==> config.mk <==
export PLATFORM = ihp-sg13g2
export DESIGN_NAME = maxpool_2x2
export DESIGN_NICKNAME = d
export VERILOG_FILES = /design/src/rtl/maxpool_2x2.sv
export SDC_FILE = /design/constraint.sdc
export NUM_CORES = 1
export LEC_CHECK = 0
export ABC_AREA = 1
export BUFFER_PORTS_ARGS = -buffer_cell sg13g2_buf_2
export CAP_MARGIN = 15
export CORE_ASPECT_RATIO = 1.75
export CORE_MARGIN = 20
export CORE_UTILIZATION = 50
export DETAILED_ROUTE_END_ITERATION = 12
export GPL_TIMING_DRIVEN = 0
export PLACE_DENSITY = 0.75
export SLEW_MARGIN = 20
export SYNTH_ARGS = -nofsm -noshare
export SYNTH_HDL_FRONTEND = slang
export SYNTH_SLANG_ARGS = --single-unit
==> constraint.sdc <==
create_clock -name clk -period 5.25 [get_ports clk]
set_input_delay 1.05 -clock clk [delete_from_list [all_inputs] [get_ports clk]]
set_output_delay 1.05 -clock clk [all_outputs]
set_load 0.01 [all_outputs]
==> src/rtl/maxpool_2x2.sv <==
// Streaming 2x2 stride-2 max-pool over a raster-ordered activation stream.
// Optional MAXPOOL_FRAME_DONE_EN adds a frame_done pulse on the last window of each frame.
module maxpool_2x2 #(
    parameter int DATA_W = 32,
    parameter int IMG_W  = 24,
    parameter int IMG_H  = 24
) (
    input  logic                     clk,
    input  logic                     rst,
    input  logic signed [DATA_W-1:0] din,
    input  logic                     ivalid,
    output logic signed [DATA_W-1:0] dout,
    output logic                     ovalid
`ifdef MAXPOOL_FRAME_DONE_EN
    ,
    output logic                     frame_done
`endif
);

    localparam int COL_W  = $clog2(IMG_W);
    localparam int ROW_W  = $clog2(IMG_H);
    localparam int LB_N   = IMG_W / 2;
    localparam int LB_AW  = (LB_N > 1) ? $clog2(LB_N) : 1;

    if (((IMG_W % 2) != 0) || (IMG_W < 2)) begin : g_bad_img_w
        $error("maxpool_2x2: IMG_W must be even and >= 2");
    end
    if (((IMG_H % 2) != 0) || (IMG_H < 2)) begin : g_bad_img_h
        $error("maxpool_2x2: IMG_H must be even and >= 2");
    end

    logic [COL_W-1:0]         col_q, col_d;
    logic [ROW_W-1:0]         row_q, row_d;
    logic signed [DATA_W-1:0] pair_q, pair_d;
    logic                     pair_vld_q, pair_vld_d;
    logic signed [DATA_W-1:0] dout_q, dout_d;
    logic                     ovalid_q, ovalid_d;
    logic                     fd_q, fd_d;

    // Line buffer holds the horizontal pair maxima of the last even row.
    logic signed [DATA_W-1:0] linebuf [LB_N];
    logic [LB_AW-1:0]         lb_idx;
    logic signed [DATA_W-1:0] lb_rd;
    logic signed [DATA_W-1:0] pair_max;
    logic signed [DATA_W-1:0] win_max;
    logic                     col_last, row_last;
    logic                     lb_we;

    assign lb_idx   = LB_AW'(col_q >> 1);
    assign lb_rd    = linebuf[lb_idx];
    assign pair_max = (pair_q > din) ? pair_q : din;
    assign win_max  = (lb_rd > pair_max) ? lb_rd : pair_max;
    assign col_last = (col_q == COL_W'(IMG_W - 1));
    assign row_last = (row_q == ROW_W'(IMG_H - 1));
    assign lb_we    = ivalid && col_q[0] && pair_vld_q && !row_q[0];

    always_comb begin
        col_d      = col_q;
        row_d      = row_q;
        pair_d     = pair_q;
        pair_vld_d = pair_vld_q;
        dout_d     = dout_q;
        ovalid_d   = 1'b0;
        fd_d       = 1'b0;
        if (ivalid) begin
            if (col_last) begin
                col_d = '0;
                row_d = row_last ? '0 : row_q + 1'b1;
            end else begin
                col_d = col_q + 1'b1;
            end
            if (!col_q[0]) begin
                pair_d     = din;
                pair_vld_d = 1'b1;
            end else begin
                pair_vld_d = 1'b0;
                if (pair_vld_q && row_q[0]) begin
                    dout_d   = win_max;
                    ovalid_d = 1'b1;
                    fd_d     = col_last && row_last;
                end
            end
        end
    end

    always_ff @(posedge clk) begin
        if (rst) begin
            col_q      <= '0;
            row_q      <= '0;
            pair_q     <= '0;
            pair_vld_q <= 1'b0;
            dout_q     <= '0;
            ovalid_q   <= 1'b0;
            fd_q       <= 1'b0;
        end else begin
            col_q      <= col_d;
            row_q      <= row_d;
            pair_q     <= pair_d;
            pair_vld_q <= pair_vld_d;
            dout_q     <= dout_d;
            ovalid_q   <= ovalid_d;
            fd_q       <= fd_d;
        end
    end

    // No reset: every entry is written on an even row before the odd row reads it.
    always_ff @(posedge clk) begin
        if (lb_we) begin
            linebuf[lb_idx] <= pair_max;
        end
    end

    assign dout   = dout_q;
    assign ovalid = ovalid_q;
`ifdef MAXPOOL_FRAME_DONE_EN
    assign frame_done = fd_q;
`else
    logic unused_fd;
    assign unused_fd = fd_q;
`endif

endmodule
After elaboration in Yosys (flattened, before gate mapping)
Memories as Yosys holds them, arrays and structs flattened. A register that Yosys moved wholly into a read port is not among the register bits.
Index checks and enable logic that the tools add are counted.
W data, S select, Z words.
{"block": "op_classes", "n_reduce_logical": 9, "n_mux": 10, "n_eq_ne": 2, "order_cmp": 2, "bitwise": 2, "add_sub_neg": 2}
{"operator": "$gt A32 B32 Y1", "count": 2}
{"operator": "$mux W32", "count": 2}
{"operator": "$add A5 B1 Y5 const B", "count": 2}
{"operator": "$eq A5 B5 Y1 const B", "count": 2}
{"operator": "$mux W5", "count": 2}
{"operator": "$mux W4", "count": 2}
{"operator": "$logic_and A1 B1 Y1", "count": 4}
{"operator": "$mux W1", "count": 4}
{"operator": "$reduce_and A2 Y1", "count": 2}
{"operator": "$reduce_and A3 Y1", "count": 1}
{"operator": "$reduce_or A3 Y1", "count": 1}
{"operator": "$not A1 Y1", "count": 2}
{"operator": "$logic_not A1 Y1", "count": 1}
{"block": "word_totals", "word_cells": 34, "mem_bits_rw": 384, "memories": 1, "input_bits": 35, "register_bits": 76}
{"memory": "linebuf", "depth": 12, "width": 32, "read_ports": 1, "rd_ports_with_merged_regs": 1, "wr": 1, "line": "41", "source": "logic signed [DATA_W-1:0] linebuf [LB_N];"}

Longest topological paths before layout
Gate-level depths: netlist of run 1.
{"block": "logic_depth", "ltp_word": 5, "ltp_mapped": 38}

Least setup slack after synthesis of run 1
OpenSTA, ideal clock, no wires.
{"block": "synth_timing", "path_kind": "input to register", "from": "input port din[18]", "to": "register dout_q[10], in the netlist dout[10]", "setup_ns": 0.128, "path_buffers": 5, "path_slack_ns": 1.942, "arrival_time_ns": 3.180, "stages": 33, "t_required_ns": 5.122, "cell_sequence": "inv_1 > nand2_2 > nand2_1 > nor2_2 > nor2b_2 > nor2b_2 > nand2_1 > nor2_2 > nand2_1 > nand3_1 > nand2_2 > nand2_2 > nand2_2 > buf_8 > inv_8 > buf_16 > nand2_1 > nand2_1 > buf_4 > inv_1 > a21oi_2 > nand3b_1 > nor3_2 > nand2_1 > nor3_1 > nand2_1 > nand2_2 > buf_8 > nand2_2 > buf_8 > nand2_2 > nand3_1 > a21oi_2"}
{"block": "synth_between", "elab_chain_len": 4}
{"item": "start: declaration", "line": "10", "source": "input logic signed [DATA_W-1:0] din,"}
{"item": "$gt A32 B32 Y1", "line": "51", "source": "assign pair_max = (pair_q > din) ? pair_q : din;"}
{"item": "$mux W32 (*)", "line": "51"}
{"item": "$gt A32 B32 Y1", "line": "52", "source": "assign win_max = (lb_rd > pair_max) ? lb_rd : pair_max;"}
{"item": "$mux W32 (*)", "line": "52"}
{"item": "end signal: assignment", "line": "100", "source": "dout_q <= dout_d;"}
{"item": "end: declaration", "line": "36", "source": "logic signed [DATA_W-1:0] dout_q, dout_d;"}
Mark *: on every way between the ends. The rest lies on a longest branch, timed or not.
A chain may end at the register's enable or synchronous reset.

Worst setup path after layout of run 1
{"block": "layout_timing", "from": "input port din[14]", "to": "register dout_q[11], in the netlist dout[11]"}
The elaborated chain is that of the path after synthesis.

==> metrics.csv, run 1 <==
metric,value,unit
run status,finished with violations,
violated checks,fanout limit,
"top cells by count, synth","a21oi_1, dfrbpq_1, nor2_1, nand2_1, nand3_1",
Crit Path Max Fanout,8,
ranking of synthesized cells by area,"dfrbpq_1, a21oi_1, nor2_1",
Power Density,185,mW/mm2
Final period util,96.5,%
Row Count,101,
CTS Sinks,459,
number of diodes,0,
top cell type's share of synthesized area,52.3,%
Crit path top cell by count,nand2_2,
Post-synth top flop,dfrbpq_1,
Placer Congestion,0.507,
max-fanout violation count,1,
crit path launch,din[14],
Clk pwr share,35.1,%
Metal3 WL post-DR,45900,um
Min-Delay Path Class,flip-flop to flip-flop,
"Hold Vio Cnt, Final",0,
DR vias,24500,
RSZ-0062 raised after global routing,no,
switching power total,0.00201,W
CTS tree,done,
residual DRC count,0,
first-pass GRT wire length,191000,um
Startpoint Class,input port,
vias per cell,6.60,
port bufs,66,
Starting Density,50.9,%
setup TNS,0,ps
Congestion Overflow GR,0,
Design Power,0.00969,W
area grow syn2layout,21.5,%
"FF+latch count, synth",459,
Iteration-0 DRC Markers,2532,
grt Metal2 use,39.9,%
Critical Path Sink,dout[11],
"setup slack, reg-to-reg",350,ps
Max IR drop VDD,3.34,mV
most used routing layer,Metal2,
Metal3 Use GR,18.5,%
Cells after Synth,2882,
Filler Cell Count,4466,
worst-case clock buffer depth,3,
CP arrival,5260,ps
final-stage net count,3741,
Worst Setup Path Type,input port to flip-flop,
fin crit period,5070,ps
Die W,262,um
Slew headroom,79.8,%
# Taps,0,
Final ANT Viol Nets,0,
Synth cell types,36,
Worst EP required,5440,ps
largest area contributor in the netlist,dfrbpq_1,
"count leader, synth",a21oi_1,
measured slew at the worst slew-check pin,506,ps
combinational share of power,12.4,%
clock latency at the later pin of the worst-skew pair,320,ps
P_leak,2290,nW
non-filler cells in the finished layout,3711,
setup bufs post-CTS,0,
DIE AREA,0.112,mm2
Slew Limit Fails,0,
number of global-route vias before repair,22100,
hpwl dp,114000,um
CP max stage delay,340,ps
# hold bufs at CTS,0,
wire length on Metal2,60900,um
Seq pwr share,52.5,%
DP Cell Count,3629,
WL final,138000,um
drt pass-1 iters,5,
"Reg clk slew, reported paths",30,ps
fraction of layout cells with a size suffix above 1,8.81,%
Max Cap Violations,0,
R2R Path End,dout[11],
H-tree levels,4,
upper clock frequency limit,0.197,GHz
Power Internal,0.00767,W
gr usage total,16.0,%
Worst R2R Path Depth,27,
Sw Ratio,20.8,%
drt wl/cell,37.3,um
total CTS buffers,75,
CP Capture Type,flip-flop,
die height,428,um
"Avg Cell Area, Syn",14.9,um2
Synth Warn #,1,
Final Skew,11.2,ps
Crit-path slowest cell,nand3_1,
initial antenna violation count,0,
number of top-level pins,68,
Metal4 usage,9.00,%
clk root buf,buf_16,
Register Area,0.0225,mm2
post_cts resized,0,
Metal4 WL post-DR,31400,um
"Seq/Total Area, Yosys",52.3,%
footprint of the multi-input gates,0.0174,mm2
Syn Std Cell Area,0.0430,mm2
Setup Viol. Count Final,0,
Core ar.,0.0845,mm2
largest net degree at the start of global routing,17,
power groups by stage:
| stage | Sequential [W] | Combinational, W | Clock, W |
|---|---|---|---|
| after floorplan | 0.00510 | 0.000755 | 0 |
| after global placement | 0.00512 | 0.00105 | 0 |
| after detailed placement | 0.00512 | 0.00116 | 0 |
| after CTS | 0.00509 | 0.00116 | 0.00337 |
| after global routing | 0.00510 | 0.00130 | 0.00350 |
| final | 0.00509 | 0.00120 | 0.00340 |
metrics by stage:
step / area (um2) / setup slack, ps / util, % / hold slack (ps)
floorplan: 46300 / 1940 / - / 268
global placement: 46900 / 857 / 55.5 / 278
detailed placement: 48500 / 9.63 / 57.5 / 282
CTS: 52300 / 342 / 61.9 / 290
global route: 52300 / 75.2 / 61.9 / 302
finish: 52300 / 184 / 61.9 / 291
worst max-delay path, delay by kind of cell:
| family | cells | cell delay [ps] |
|---|---|---|
| AND/OR/NAND/NOR | 19 | 2320 |
| AO/OA/AOI/OAI | 3 | 320 |
| buffers and inverters | 12 | 1580 |
layout make-up:
| type | count | share of cell area [%] |
|---|---|---|
| sequential | 459 | 43.0 |
| timing repair buffer | 289 | 4.24 |
| clock buffer | 82 | 7.12 |
| inverter | 159 | 1.74 |
| buffer | 250 | 4.20 |
| multi-input combinational | 2013 | 33.3 |
| tie | 459 | 6.38 |
layer usage:
layer   vias to the layer above  share of wire, %
Metal5                        -              0.17
Metal3                     1942                33
Metal2                    11400                44
Metal4                       67                23
Metal1                    11100                 -
sequential cells by signal (all words and copies together) (netlist names), named ones only:
signal,count
col_q,5
pair_q,32
row_q,1
linebuf,384
dout,32
ovalid,1
worst min path at each step:
stage	start	end	slack [ps]	cells past startpoint
after CTS	linebuf[11][9]	linebuf[11][9]	290	2
after global routing	linebuf[11][17]	linebuf[11][17]	300	2
after floorplan	linebuf[11][25]	linebuf[11][25]	270	2
after global placement	linebuf[11][16]	linebuf[11][16]	280	2
final	linebuf[11][25]	linebuf[11][25]	290	2
after detailed placement	linebuf[11][9]	linebuf[11][9]	280	2
cell families (layout without fill, tap and decap cells):
family	after synthesis	after routing	share of synthesized area, %
xor gates and xnor gates	8	8	0.270
muxes	27	27	1.14
other	1	459	0.0169
DFF	459	459	52.3
buffers and inverters	409	780	7.23
and+or+nand+nor	1222	1222	22.7
AOI/OAI and AO/OA	756	756	16.3
layout by cell type, fill, tap and decap left out, drive strengths merged, types with 22 or more instances in the layout:
| cell type | count |
|---|---|
| a21oi | 535 |
| tiehi | 459 |
| nand2 | 445 |
| inv | 159 |
| o21ai | 191 |
| buf | 621 |
| nand2b | 29 |
| a22oi | 26 |
| nand3 | 237 |
| nor3 | 22 |
| dfrbpq | 459 |
| mux2 | 27 |
| nor2 | 446 |
Power figures use the tool's default switching activity.
==> run 2: changes to the inputs <==
HOLD_SLACK_MARGIN = 0.08   (was unset)
PLACE_DENSITY = 0.77   (was 0.75)
clock period = 4.6 ns   (was 5.25 ns; I/O delays follow)
==> metrics.csv, run 2 (synthesis gave the netlist of run 1 again) <==
metric,value,unit
drt wl/cell,37.1,um
vias per cell,6.58,
first-pass GRT wire length,191000,um
"most common cell after layout, fill and taps aside",a21oi_1,
max-fanout violation count,1,
total CTS buffers,75,
fin crit period,4350,ps
"Reg clk slew, reported paths",20,ps
largest net degree at the start of global routing,17,
Crit-path slowest cell,buf_1,
DR vias,24500,
Power Density,211,mW/mm2
upper clock frequency limit,0.230,GHz
measured slew at the worst slew-check pin,446,ps
register with the most flip-flops,linebuf,
run status,finished with violations,
Filler Cell Count,4443,
Final Skew,6.68,ps
Worst EP required,4790,ps
residual DRC count,0,
Min-Delay Path Class,flip-flop to flip-flop,
Startpoint Class,input port,
Congestion Overflow GR,0,
"Worst Setup Slack, final",246,ps
number of global-route vias before repair,22300,
"Hold Vio Cnt, Final",0,
Slew Limit Fails,0,
RSZ-0062 raised after global routing,no,
Slew headroom,82.2,%
Final ANT Viol Nets,0,
port bufs,66,
CP Capture Type,flip-flop,
max reg flops,384,
Worst R2R Path Depth,24,
final instance area,0.0524,mm2
pre-CTS setup slack,-664,ps
P_leak,2280,nW
Row Count,101,
Setup Viol. Count Final,0,
die height,428,um
Die W,262,um
final-stage net count,3748,
clock latency at the later pin of the worst-skew pair,320,ps
gr usage total,16.0,%
Buf/Inv on CP,13,
area grow syn2layout,21.9,%
setup TNS,0,ps
DP Area,0.0485,mm2
fraction of layout cells with a size suffix above 1,9.68,%
"CP delay by family, top",simple AND/OR/NAND/NOR gates,
Placer Congestion,0.510,
H-tree levels,4,
CP max stage delay,240,ps
hpwl dp,114000,um
footprint of the multi-input gates,0.0174,mm2
initial antenna violation count,0,
# Taps,0,
Stages on worst setup path,34,
drt pass-1 iters,5,
Worst Setup Path Type,input port to flip-flop,
# hold bufs at CTS,0,
worst-case clock buffer depth,3,
Core ar.,0.0845,mm2
number of top-level pins,68,
CP arrival,4550,ps
violated checks,fanout limit,
Starting Density,50.9,%
DIE AREA,0.112,mm2
WL final,138000,um
Iteration-0 DRC Markers,2560,
CTS tree,done,
Hold Path Stages,2,
"Core Util, Final",62.0,%
Max IR drop VDD,3.47,mV
"commonest cells after routing, fill and taps aside","a21oi_1, dfrbpq_1, tiehi, nor2_1, nand2_1",
Crit Path Max Fanout,8,
number of diodes,0,
CTS Sinks,459,
Max Cap Violations,0,
clk root buf,buf_16,
Final period util,94.7,%
Register Area,0.0225,mm2
-- run 2: cell count changes in the layout (fill, tap and decap cells not counted) --
| cell | previous run | this run |
|---|---|---|
| nand2_2 | 58 | 59 |
| buf_2 | 122 | 151 |
| buf_1 | 400 | 375 |
| nand2_1 | 387 | 386 |
| buf_4 | 7 | 9 |
| buf_8 | 7 | 8 |
-- run 2: stage by stage --
stage          hold WS, ps  total power, W  instances
3_5_place_dp           283         0.00716       3629
5_1_grt                309          0.0113       3718
4_1_cts                291          0.0110       3713
2_1_floorplan          268         0.00668       3340
3_3_place_gp           278         0.00703       3406
6_report               292          0.0111       3718
-- run 2: cell type report --
class,count,area share [%]
Clock buffer,82,7.10
Multi-Input combinational cell,2013,33.2
Sequential cell,459,42.9
Timing Repair Buffer,296,4.49
Buffer,250,4.19
Inverter,159,1.74
Tie cell,459,6.36
-- run 2: final timing paths --
check                    endpoint             from  slack [ps]
setup / recovery          dout[9]          din[11]         250
hold / removal    linebuf[11][30]  linebuf[11][30]         290
setup reg to reg          dout[9]        flip-flop         330
hold reg to reg   linebuf[11][30]  linebuf[11][30]         290
-- run 2: what timing repair did --
action,CTS,global route
setup buffers,2,5
pin swaps,1,2
setup endpoints to repair,24,15
resized for setup,20,13
-- run 2: metal layers --
layer / routed length (um) / track usage (%) / up-vias
Metal2: 59300 / 40.2 / 11300
Metal4: 32800 / 8.61 / 66
Metal3: 45300 / 18.3 / 1982
Metal1: - / - / 11100
Metal5: 405 / 0.0337 / -
-- run 2: power breakdown --
part,switching (W),internal (W)
clock network,0.00129,0.00259
logic,0.000922,0.000457
registers,0.0000889,0.00572
-- run 2: worst reg2reg max path: stages, from the launching register on --
cell,delay [ps]
dfrbpq_1,160
buf_1,170
inv_1,190
buf_2,190
buf_1,350
buf_1,230
buf_1,300
buf_1,220
buf_1,330
a21oi_1,260
nand2_1,110
nor2b_1,110
nand3_1,180
buf_2,160
nor3_1,130
nor2b_1,130
a21oi_1,70
buf_4,100
nand2_2,70
buf_1,120
buf_8,90
buf_1,240
nand2_2,80
nand3_1,90
a21oi_2,70
